**src/rtl/prog_loader_if.sv**
```systemverilog
// Byte-stream valid/ready channel feeding the program loader.
// The host drives the master side; the loader is the slave.
interface prog_loader_if;
    logic       in_valid;
    logic [7:0] in_data;
    logic       in_ready;

    modport master (
        output in_valid,
        output in_data,
        input  in_ready
    );

    modport slave (
        input  in_valid,
        input  in_data,
        output in_ready
    );
endinterface

```
**src/rtl/prog_loader.sv**
```systemverilog
// Framed byte-stream loader: writes im/dm bytes and holds the CPU in reset until GO.
// Frame: CMD, ADDR_HI, ADDR_LO, LEN, LEN payload bytes, CSUM (sum of payload mod 256).
module prog_loader #(
    parameter int unsigned ADDR_WIDTH = 8  // 1..16
) (
    input  logic                  clk,
    input  logic                  reset,
    prog_loader_if.slave          in_if,
    output logic                  im_we,
    output logic                  dm_we,
    output logic [ADDR_WIDTH-1:0] mem_addr,
    output logic [7:0]            mem_wdata,
    output logic                  cpu_hold,
    output logic                  busy,
    output logic                  err_cmd,
    output logic                  err_csum
);

    typedef enum logic [2:0] {
        StIdle, StAhi, StAlo, StLen, StData, StCsum, StRun
    } state_e;

    localparam logic [7:0] CmdIm = 8'hA5;
    localparam logic [7:0] CmdDm = 8'h5A;
    localparam logic [7:0] CmdGo = 8'hFF;

    state_e                state_q, state_d;
    logic                  tgt_dm_q, tgt_dm_d;
    logic [7:0]            addr_hi_q, addr_hi_d;
    logic [ADDR_WIDTH-1:0] addr_q, addr_d;
    logic [7:0]            cnt_q, cnt_d;
    logic [7:0]            sum_q, sum_d;
    logic                  im_we_q, im_we_d;
    logic                  dm_we_q, dm_we_d;
    logic [ADDR_WIDTH-1:0] mem_addr_q, mem_addr_d;
    logic [7:0]            mem_wdata_q, mem_wdata_d;
    logic                  cpu_hold_q, cpu_hold_d;
    logic                  busy_q, busy_d;
    logic                  err_cmd_q, err_cmd_d;
    logic                  err_csum_q, err_csum_d;

    logic        hs;
    logic [15:0] start_addr;
    logic        unused_start_addr;

    assign in_if.in_ready = (state_q != StRun);
    assign hs             = in_if.in_valid & in_if.in_ready;
    assign start_addr     = {addr_hi_q, in_if.in_data};
    // Address bits above ADDR_WIDTH are deliberately discarded.
    assign unused_start_addr = ^start_addr;

    always_comb begin
        state_d     = state_q;
        tgt_dm_d    = tgt_dm_q;
        addr_hi_d   = addr_hi_q;
        addr_d      = addr_q;
        cnt_d       = cnt_q;
        sum_d       = sum_q;
        im_we_d     = 1'b0;
        dm_we_d     = 1'b0;
        mem_addr_d  = mem_addr_q;
        mem_wdata_d = mem_wdata_q;
        err_cmd_d   = err_cmd_q;
        err_csum_d  = err_csum_q;

        if (hs) begin
            unique case (state_q)
                StIdle: begin
                    if (in_if.in_data == CmdIm || in_if.in_data == CmdDm) begin
                        tgt_dm_d = (in_if.in_data == CmdDm);
                        state_d  = StAhi;
                    end else if (in_if.in_data == CmdGo) begin
                        state_d = StRun;
                    end else begin
                        err_cmd_d = 1'b1;
                    end
                end
                StAhi: begin
                    addr_hi_d = in_if.in_data;
                    state_d   = StAlo;
                end
                StAlo: begin
                    addr_d  = start_addr[ADDR_WIDTH-1:0];
                    state_d = StLen;
                end
                StLen: begin
                    cnt_d   = in_if.in_data;
                    sum_d   = 8'h00;
                    state_d = (in_if.in_data != 8'h00) ? StData : StCsum;
                end
                StData: begin
                    im_we_d     = ~tgt_dm_q;
                    dm_we_d     = tgt_dm_q;
                    mem_addr_d  = addr_q;
                    mem_wdata_d = in_if.in_data;
                    addr_d      = addr_q + ADDR_WIDTH'(1);
                    sum_d       = sum_q + in_if.in_data;
                    cnt_d       = cnt_q - 8'd1;
                    if (cnt_q == 8'd1) begin
                        state_d = StCsum;
                    end
                end
                StCsum: begin
                    if (in_if.in_data != sum_q) begin
                        err_csum_d = 1'b1;
                    end
                    state_d = StIdle;
                end
                default: state_d = state_q;
            endcase
        end

        busy_d     = (state_d != StIdle) && (state_d != StRun);
        cpu_hold_d = cpu_hold_q & (state_d != StRun);
    end

    always_ff @(posedge clk or negedge reset) begin
        if (!reset) begin
            state_q     <= StIdle;
            tgt_dm_q    <= 1'b0;
            addr_hi_q   <= 8'h00;
            addr_q      <= '0;
            cnt_q       <= 8'h00;
            sum_q       <= 8'h00;
            im_we_q     <= 1'b0;
            dm_we_q     <= 1'b0;
            mem_addr_q  <= '0;
            mem_wdata_q <= 8'h00;
            cpu_hold_q  <= 1'b1;
            busy_q      <= 1'b0;
            err_cmd_q   <= 1'b0;
            err_csum_q  <= 1'b0;
        end else begin
            state_q     <= state_d;
            tgt_dm_q    <= tgt_dm_d;
            addr_hi_q   <= addr_hi_d;
            addr_q      <= addr_d;
            cnt_q       <= cnt_d;
            sum_q       <= sum_d;
            im_we_q     <= im_we_d;
            dm_we_q     <= dm_we_d;
            mem_addr_q  <= mem_addr_d;
            mem_wdata_q <= mem_wdata_d;
            cpu_hold_q  <= cpu_hold_d;
            busy_q      <= busy_d;
            err_cmd_q   <= err_cmd_d;
            err_csum_q  <= err_csum_d;
        end
    end

    assign im_we     = im_we_q;
    assign dm_we     = dm_we_q;
    assign mem_addr  = mem_addr_q;
    assign mem_wdata = mem_wdata_q;
    assign cpu_hold  = cpu_hold_q;
    assign busy      = busy_q;
    assign err_cmd   = err_cmd_q;
    assign err_csum  = err_csum_q;

endmodule

```
**src/flat_wrapper.sv**
```systemverilog
// flat-port wrapper written by rule: the top's interface ports become plain ports
module prog_loader_flat 
#(
    parameter int unsigned ADDR_WIDTH = 8          
)
  (clk, reset, im_we, dm_we, mem_addr, mem_wdata, cpu_hold, busy, err_cmd, err_csum, in_if_in_valid, in_if_in_data, in_if_in_ready);
  prog_loader_if in_if_i ();
  input  logic clk;
  input  logic reset;
  output logic im_we;
  output logic dm_we;
  output logic [ADDR_WIDTH-1:0] mem_addr;
  output logic [7:0] mem_wdata;
  output logic cpu_hold;
  output logic busy;
  output logic err_cmd;
  output logic err_csum;
  input wire logic [$bits(in_if_i.in_valid)-1:0] in_if_in_valid;
  input wire logic [$bits(in_if_i.in_data)-1:0] in_if_in_data;
  output wire logic [$bits(in_if_i.in_ready)-1:0] in_if_in_ready;
  assign in_if_i.in_valid = in_if_in_valid;
  assign in_if_i.in_data = in_if_in_data;
  assign in_if_in_ready = in_if_i.in_ready;
  prog_loader #(.ADDR_WIDTH(ADDR_WIDTH)) u_core (.clk(clk), .reset(reset), .in_if(in_if_i), .im_we(im_we), .dm_we(dm_we), .mem_addr(mem_addr), .mem_wdata(mem_wdata), .cpu_hold(cpu_hold), .busy(busy), .err_cmd(err_cmd), .err_csum(err_csum));
endmodule
```
**config.mk**
```make
export PLATFORM = ihp-sg13g2
export DESIGN_NAME = prog_loader_flat
export DESIGN_NICKNAME = d
export VERILOG_FILES = /design/src/rtl/prog_loader_if.sv /design/src/rtl/prog_loader.sv /design/src/flat_wrapper.sv
export SDC_FILE = /design/constraint.sdc
export NUM_CORES = 1
export LEC_CHECK = 0
export BUFFER_PORTS_ARGS = -buffer_cell sg13g2_buf_2
export CORE_ASPECT_RATIO = 0.75
export CORE_MARGIN = 20
export CORE_UTILIZATION = 42
export DETAILED_ROUTE_END_ITERATION = 8
export PLACE_DENSITY = 0.64
export SLEW_MARGIN = 10
export SYNTH_ARGS = -nofsm -noshare
export SYNTH_HDL_FRONTEND = slang
export SYNTH_SLANG_ARGS = --single-unit
```
**constraint.sdc**
```tcl
create_clock -name clk -period 3.7 [get_ports clk]
set_clock_uncertainty 0.15 [all_clocks]
set_input_delay 0.185 -clock clk [delete_from_list [all_inputs] [get_ports clk]]
set_output_delay 0.185 -clock clk [all_outputs]
set_load 0.1 [all_outputs]
```
==> flow_summary.ini, run 1 <==
[finish]
ff_latch_area_um2 = 2450
final_common_cell = dfrbpq_1
drive_above_1_share_pct = 14.1
area_growth_pct = 7.61
finalNonFillerCells = 382
insertedDiodeCount = 0
layout_common_cells = dfrbpq_1 (50), o21ai_1 (45), nand2_1 (33), buf_2 (33), buf_1 (28)
fill_cells = 703
multiInputGateArea_um2 = 2400
num-nets-final = 389

[critical_path]
r2r_cells = 8
cp-start-kind = register
cp.arrival_ps = 1680
r2r-start = u_core.state_q[0]
path_class = register to register
required_ps = 3670
r2r-end = u_core.mem_wdata[2]
crit_path_end_kind = register
r2r_slack_ps = 1990
worst-path-max-fanout = 8

[yosys]
synth.distinct_cells = 35
synthesis.nets = 336
synth_top_area_share_pct = 46.9
synthCells = 325
ys_seq_area_share_pct = 46.9
synthFlopType = dfrbpq_1
synth_seq_cells = 50
synthesis.area_um2 = 5220
yosys.area.top_type = dfrbpq_1
synth_area_leaders = dfrbpq_1 (47%), o21ai_1 (7.8%), mux2_1 (4.9%)
synth.avg_cell_area_um2 = 16.1
yosys_warnings = 1

[global_route]
grt_pass1_vias = 2586
metal3_usage_pct = 11.4
grt_overflow_total = 0
gr-usage-all-layers_pct = 6.07
grt_util_metal4_pct = 0
antenna_found_initial = 0
grt_start_max_net_pins = 9
grt_pass1_wl_mm = 15.9
grt-busiest-layer = Metal2
metal2_usage_pct = 13.0

[clock_network]
clk_latency_ps = 230
clkSinkCount = 50
cts_resized = 0
hold_buffers = 0
clkTransAtPathRegs_ps = 50
tritoncts = done
cts.htree.levels = 3
cts_buffer_depth = 2
cts_setup_buffers = 0
root_buffer = buf_4
cts_buffers = 9

[timing]
tightestPinTransition_ps = 473
relSlewSlack_pct = 81.1
slew_violations = 0
drv_fanout = 0
hold_violations = 0
fmax_mhz = 584
min_period_ps = 1710
rsz0062_at_grt = no
finalSetupViolCount = 0
worst_hold_slack_ps = 37.0
fin_crit_sh_pct = 46.3
finalSetupTns_ps = 0

[routing]
wl_metal2_mm = 4.56
vias_per_cell = 6.48
drt-total-wl_mm = 10.1
postRouteAntennaNets = 0
wl_metal4_um = 151
metal3_length_mm = 5.35
vias = 2474
wl_per_cell_um = 26.3
drt_iter0_drc = 142
dr.pass1.iters = 4
drc = 0

[pwr]
leakage_uw = 0.399
worst_ir_drop_vdd_uv = 4000
p_per_area_nw_per_um2 = 441

[outcome]
status = complete, no violations

[min_path]
holdCritPathClass = primary input to register
min_to = u_core.addr_q[0]
whs_path_depth = 3
min_from = in_if_in_data[0]

[place]
port-buffer-count = 33
place_congestion = 0.510
hpwl_mm = 7.82
dp_cells = 367

[floorplanning]
row_count = 24
io_pins = 34
dieArea_um2 = 23000
core_area_um2 = 11600
initial_core_util_pct = 44.9
die_w_um = 169
nWellTaps = 0
die_y_um = 137

[run]
drv_cap = 0
-- sequential cells by signal, indices dropped and copies added, names as in the netlist, 3 cells and up --
name              count
u_core.mem_wdata      8
u_core.sum_q          8
u_core.mem_addr       8
u_core.cnt_q          8
u_core.state_q        3
u_core.addr_q         8
-- cells in the mapped netlist, types with 4 or more instances --
cell      instances
a21oi_1          20
and2_1            7
xor2_1            5
buf_1             9
a21o_1            7
nand2_1          33
nor4_1            4
nor2_1           19
nor3_1            9
or2_1             6
dfrbpq_1         50
nand3b_1          6
o21ai_1          45
mux2_1           14
nand3_1          15
nand4_1           7
a22oi_1          14
buf_2             4
inv_1            18
nand2b_1          6
-- per-layer routing --
layer / up-vias / share of wire (%)
Metal1: 1286 / -
Metal2: 1160 / 45
Metal3: 28 / 53
Metal4: 0 / 1.5
Metal5: - / 0
-- metrics by stage --
stage               area, um^2  utilization, %  setup slack (ps)  total power (uW)
finish                    5620            48.3              1990              2480
global route              5620            48.3              1860              2610
CTS                       5620            48.3              1980              2490
detailed placement        5450            46.9              2000              2270
global placement          5450            46.9              2060              2260
floorplan                 5220               -              2330              2030
-- worst max-delay path by stage --
stage / slack (ps) / from / endpoint / cells past startpoint
2_1_floorplan: 2330 / u_core.state_q[1] / in_if_in_ready / 2
3_3_place_gp: 2060 / u_core.state_q[0] / u_core.mem_addr[2] / 8
3_5_place_dp: 2000 / u_core.state_q[0] / u_core.mem_addr[2] / 8
4_1_cts: 1980 / u_core.state_q[0] / u_core.mem_wdata[2] / 8
5_1_grt: 1860 / u_core.state_q[0] / u_core.mem_addr[2] / 8
6_report: 1990 / u_core.state_q[0] / u_core.mem_wdata[2] / 8
-- critical path: stages, from the launching register on --
cell and delay, ps:
dfrbpq_1 260, nor2_2 90, and2_1 110, buf_1 150
nand2_2 60, buf_1 190, buf_1 190, buf_1 200
mux2_1 190
-- final cells by class --
class                      count  share of cell area (%)
inverter                      19                    1.87
clock buffer                   9                    2.33
multi-input combinational    237                    42.6
timing repair buffer          61                    8.95
clock inverter                 6                   0.582
sequential                    50                    43.6
-- cell families after synthesis --
kind of cell,after synthesis,synth area share [%]
flops,50,46.9
mux,14,4.87
buf+inv,38,7.16
compound gates,91,17.3
simple gates,124,21.5
xor+xnor,8,2.23
-- report_power, final --
group | internal, uW | switching, uW
registers | 1060 | 124
clock network | 94.6 | 120
logic | 326 | 755
total | 1480 | 998
No activity file was read; power rests on OpenSTA's default activity.
==> inputs of run 2 (changes only) <==
Settings changed: PLACE_DENSITY 0.64 to 0.67.
Clock period 3.7 ns to 1.5 ns, I/O delays scaled along.
==> flow_summary.ini, run 2 (synthesis gave the netlist of run 1 again) <==
[outcome]
status = complete, no violations

[timing]
tightestPinTransition_ps = 286
drv_fanout = 0
hold_violations = 0
slew_violations = 0
fin_crit_sh_pct = 97.1
finalSetupViolCount = 0
min_period_ps = 1460
fmax_mhz = 687
relSlewSlack_pct = 88.6

[finish]
fill_cells = 676
insertedDiodeCount = 0
finalNonFillerCells = 412
num-nets-final = 419
area_growth_pct = 14.5
ff_latch_area_um2 = 2450
layout_common_cells = dfrbpq_1 (49), o21ai_1 (45), buf_1 (44)
drive_above_1_share_pct = 15.3
final_common_cell = dfrbpq_1
multiInputGateArea_um2 = 2420

[place]
hpwl_mm = 7.88
place_congestion = 0.505
dp_cells = 380
port-buffer-count = 33

[floorplanning]
io_pins = 34
dieArea_um2 = 23000
core_area_um2 = 11600
die_w_um = 169
die_y_um = 137
nWellTaps = 0
row_count = 24
initial_core_util_pct = 44.9

[critical_path]
cp-start-kind = primary input
path_class = primary input to register
cp_cell_sequence = dlygate4sd3_1 -> buf_4 -> buf_1 -> nor4_2 -> nand4_1 -> nand2_1 -> a22oi_1 -> o21ai_1 -> a21o_1 -> o21ai_1
cp.arrival_ps = 1430
worst-path-max-fanout = 8
required_ps = 1470
crit_path_end_kind = register
critPathSlowestCell = dlygate4sd3_1
slowest_delay_ps = 360
crit_family = buffers and inverters
worst_path_most_repeated_cell = o21ai_1
worst-path-buf-inv = 3

[pwr]
worst_ir_drop_vdd_uv = 11700
p_total_uw = 6230
p_per_area_nw_per_um2 = 1040
leakage_uw = 0.383

[routing]
wl_per_cell_um = 24.7
drc = 0
wl_metal4_um = 266
drt_iter0_drc = 122
drt-total-wl_mm = 10.2
wl_metal2_mm = 4.86
vias_per_cell = 6.29
postRouteAntennaNets = 0
metal3_length_mm = 5.02
vias = 2591
dr.pass1.iters = 4

[global_route]
grt_overflow_total = 0
gr-usage-all-layers_pct = 6.09
antenna_found_initial = 0
grt_start_max_net_pins = 9
grt_pass1_vias = 2559
grt_pass1_wl_mm = 15.8

[clock_network]
clkTransAtPathRegs_ps = 50
cts.htree.levels = 3
cts_buffer_depth = 2
clkSinkCount = 50
tritoncts = done
root_buffer = buf_4
clk_latency_ps = 240
cts_buffers = 9

[run]
drv_cap = 0

[min_path]
holdCritPathClass = primary input to register
## run 2: cell types whose count changed in the layout (fill, tap and decap cells not counted), moves of 2 or more
cell,change
buf_1,+16
dlygate4sd3_1,+8
buf_2,+2
buf_4,+2
nor4_1,-2
nor4_2,+2
## run 2: worst min-delay path, cell delays in order
cell,delay (ps)
buf_2,110
nor4_2,70
nand4_1,50
o21ai_1,70
o21ai_1,40
## run 2: report_power, final
part	switching, uW	internal (uW)
Sequential	292	2610
Clock	299	233
Combinational	1910	893
## run 2: area by class of cell
type                            count  area share, %
Clock buffer                        9           2.19
Clock inverter                      6          0.547
Timing Repair Buffer               91           14.0
Sequential cell                    50           41.0
Multi-Input combinational cell    237           40.5
Inverter                           19           1.76
## run 2: worst paths after layout
path,slack (ps),to,cells past startpoint,from
worst max-delay path,40,u_core.cpu_hold,10,in_if_in_data[0]
worst min-delay path,100,u_core.tgt_dm_q,5,in_if_in_data[3]
worst max register to register,90,u_core.sum_q[6],7,u_core.sum_q[0]
worst min register to register,130,u_core.mem_addr[1],2,u_core.mem_addr[1]
max in group asynchronous,500,u_core.im_we,4,reset
min in group asynchronous,290,u_core.state_q[1],2,reset
## run 2: per-layer routing
| metal | share of wire (%) | track usage [%] |
|---|---|---|
| Metal2 | 48 | 14.5 |
| Metal3 | 49 | 10.4 |
| Metal4 | 2.6 | 0 |
| Metal5 | 0.41 | 0 |
## run 2: stage by stage
step | cell area (um^2) | setup slack (ps) | TNS (ps) | hold slack (ps) | util [%]
6_report | 5970 | 44.1 | 0 | 97.1 | 51.4
5_1_grt | 5970 | -2.36 | -2.36 | 88.2 | 51.4
4_1_cts | 5860 | 20.8 | 0 | 49.1 | 50.4
3_5_place_dp | 5550 | 62.2 | 0 | 124 | 47.8
3_3_place_gp | 5550 | 116 | 0 | 121 | 47.8
2_1_floorplan | 5220 | 215 | 0 | 22.0 | -
## run 2: what timing repair did
action / 4_1_cts / 5_1_grt
hold buffers: 9 / 0
setup buffers: 0 / 8
setup endpoints to repair: 0 / 6
gates resized for setup: 0 / 10
hold endpoints to repair: 18 / 0
==> inputs of run 3 (changes only) <==
Settings changed: BUFFER_PORTS_ARGS -buffer_cell sg13g2_buf_2 to -buffer_cell sg13g2_buf_1, CORE_UTILIZATION 42 to 25, PLACE_DENSITY 0.67 to 0.45.
==> flow_summary.ini, run 3 (synthesis gave the netlist of run 1 again) <==
[outcome]
status = complete, no violations

[timing]
min_period_ps = 1390
finalSetupTns_ps = 0
fmax_mhz = 722
relSlewSlack_pct = 82.9
slew_violations = 0
hold_violations = 0
fin_crit_sh_pct = 92.4
finalSetupViolCount = 0
drv_fanout = 0
rsz0062_at_grt = no
tightestPinTransition_ps = 428

[routing]
dr.pass1.iters = 4
metal3_length_mm = 5.96
vias_per_cell = 6.35
drc = 0
drt_iter0_drc = 80
wl_metal2_mm = 5.14
postRouteAntennaNets = 0
wl_metal4_um = 96
top_layer = Metal4
drt-total-wl_mm = 11.2
wl_per_cell_um = 27.8
vias = 2551

[pwr]
p_int_uw = 3900
clock_power_share_pct = 12.4
leakage_uw = 0.915
worst_ir_drop_vdd_uv = 9900
seqPwrFrac_pct = 44.8
power.switching_uw = 2560
p_comb_share_pct = 42.8
p_per_area_nw_per_um2 = 1100
switching_share_pct = 39.6

[floorplanning]
die_y_um = 165
die_w_um = 207
initial_core_util_pct = 25.9
nWellTaps = 0
row_count = 32
dieArea_um2 = 34200
io_pins = 34
core_area_um2 = 20100

[clock_network]
clk_latency_ps = 180
cts.htree.levels = 3
root_buffer = buf_8
clkSinkCount = 50
tritoncts = done
clkTransAtPathRegs_ps = 40
cts_buffer_depth = 2
cts_buffers = 9

[global_route]
grt_start_max_net_pins = 9
gr-usage-all-layers_pct = 4.56
grt_pass1_wl_mm = 17.3
grt_pass1_vias = 2640
antenna_found_initial = 0
grt_overflow_total = 0

[finish]
final_common_cell = buf_1
multiInputGateArea_um2 = 2410
area_growth_pct = 12.2
ff_latch_area_um2 = 2450
drive_above_1_share_pct = 9.20
num-nets-final = 409
insertedDiodeCount = 0
fin_area_um2 = 5860
fill_cells = 1382
layout_common_cells = buf_1 (69), dfrbpq_1 (48), o21ai_1 (45)

[critical_path]
cp-start-kind = register
cp.arrival_ps = 1280
required_ps = 1400
worst-path-max-fanout = 5
crit_path_end_kind = register
slowest_delay_ps = 210
critPathSlowestCell = a221oi_1
crit_family = simple AND/OR/NAND/NOR gates
cp_cell_sequence = buf_2 -> a21oi_2 -> nand3b_1 -> nand4_1 -> a221oi_1 -> nor4_2 -> mux2_1 -> nand4_1
worst-path-buf-inv = 1
worst_path_most_repeated_cell = nand4_1
path_class = register to register

[place]
port-buffer-count = 33
place_area_um2 = 5580
hpwl_mm = 8.80
place_congestion = 0.494

[min_path]
holdCritPathClass = primary input to register

[run]
drv_cap = 0
-- run 3: cell count changes in the layout (fill, tap and decap cells not counted), sizes merged --
cell | before | now
buf | 91 | 90
dlygate4sd2 | 1 | 0
dlygate4sd3 | 8 | 0
-- run 3: repair_timing --
action                     CTS  global route
hold buffers                 0             0
setup endpoints to repair    0             2
setup buffers                0             2
gates resized for setup      0             5
-- run 3: worst min-delay path, cell delays in order --
cell and delay, ps:
buf_1 140, nand2_1 80, o21ai_1 40
-- run 3: power by group through the flow --
stage               clock network (uW)  registers [uW]  logic (uW)
finish                             805            2900        2770
global route                       884            2950        2990
CTS                                839            2900        2760
detailed placement                   0            2910        2750
global placement                     0            2910        2760
floorplan                            0            3680        1340
-- run 3: area by class of cell --
type / count / area share [%]
sequential: 50 / 41.9
multi-input combinational: 237 / 41.1
timing repair buffer: 81 / 11.0
clock buffer: 9 / 3.63
inverter: 19 / 1.80
clock inverter: 6 / 0.558
-- run 3: layer usage --
layer,vias to the layer above,track usage [%]
Metal2,1199,9.53
Metal1,1329,-
Metal3,23,8.74
Metal5,-,0
Metal4,0,0
-- run 3: path summary, 6_finish.rpt --
kind	from	to	slack, ps	cells past startpoint
max	u_core.sum_q[1]	u_core.sum_q[7]	110	8
max reg2reg	u_core.sum_q[1]	u_core.sum_q[7]	110	8
min	in_if_in_data[0]	u_core.mem_wdata[0]	50	3
min reg2reg	u_core.mem_addr[7]	u_core.mem_addr[7]	130	2
min in group asynchronous	reset	u_core.sum_q[6]	120	1
max in group asynchronous	reset	u_core.cnt_q[7]	790	2
-- run 3: per-stage QoR --
stage / setup slack, ps / hold WS (ps) / power (uW) / instances / utilization, %
after floorplan: 215 / 22.0 / 5010 / 325 / -
after global placement: 63.3 / 120 / 5670 / 385 / 27.7
after detailed placement: 72.6 / 125 / 5660 / 385 / 27.7
after CTS: 65.7 / 29.1 / 6500 / 400 / 28.9
after global routing: 8.08 / 52.6 / 6830 / 402 / 29.1
final: 114 / 48.3 / 6470 / 402 / 29.1
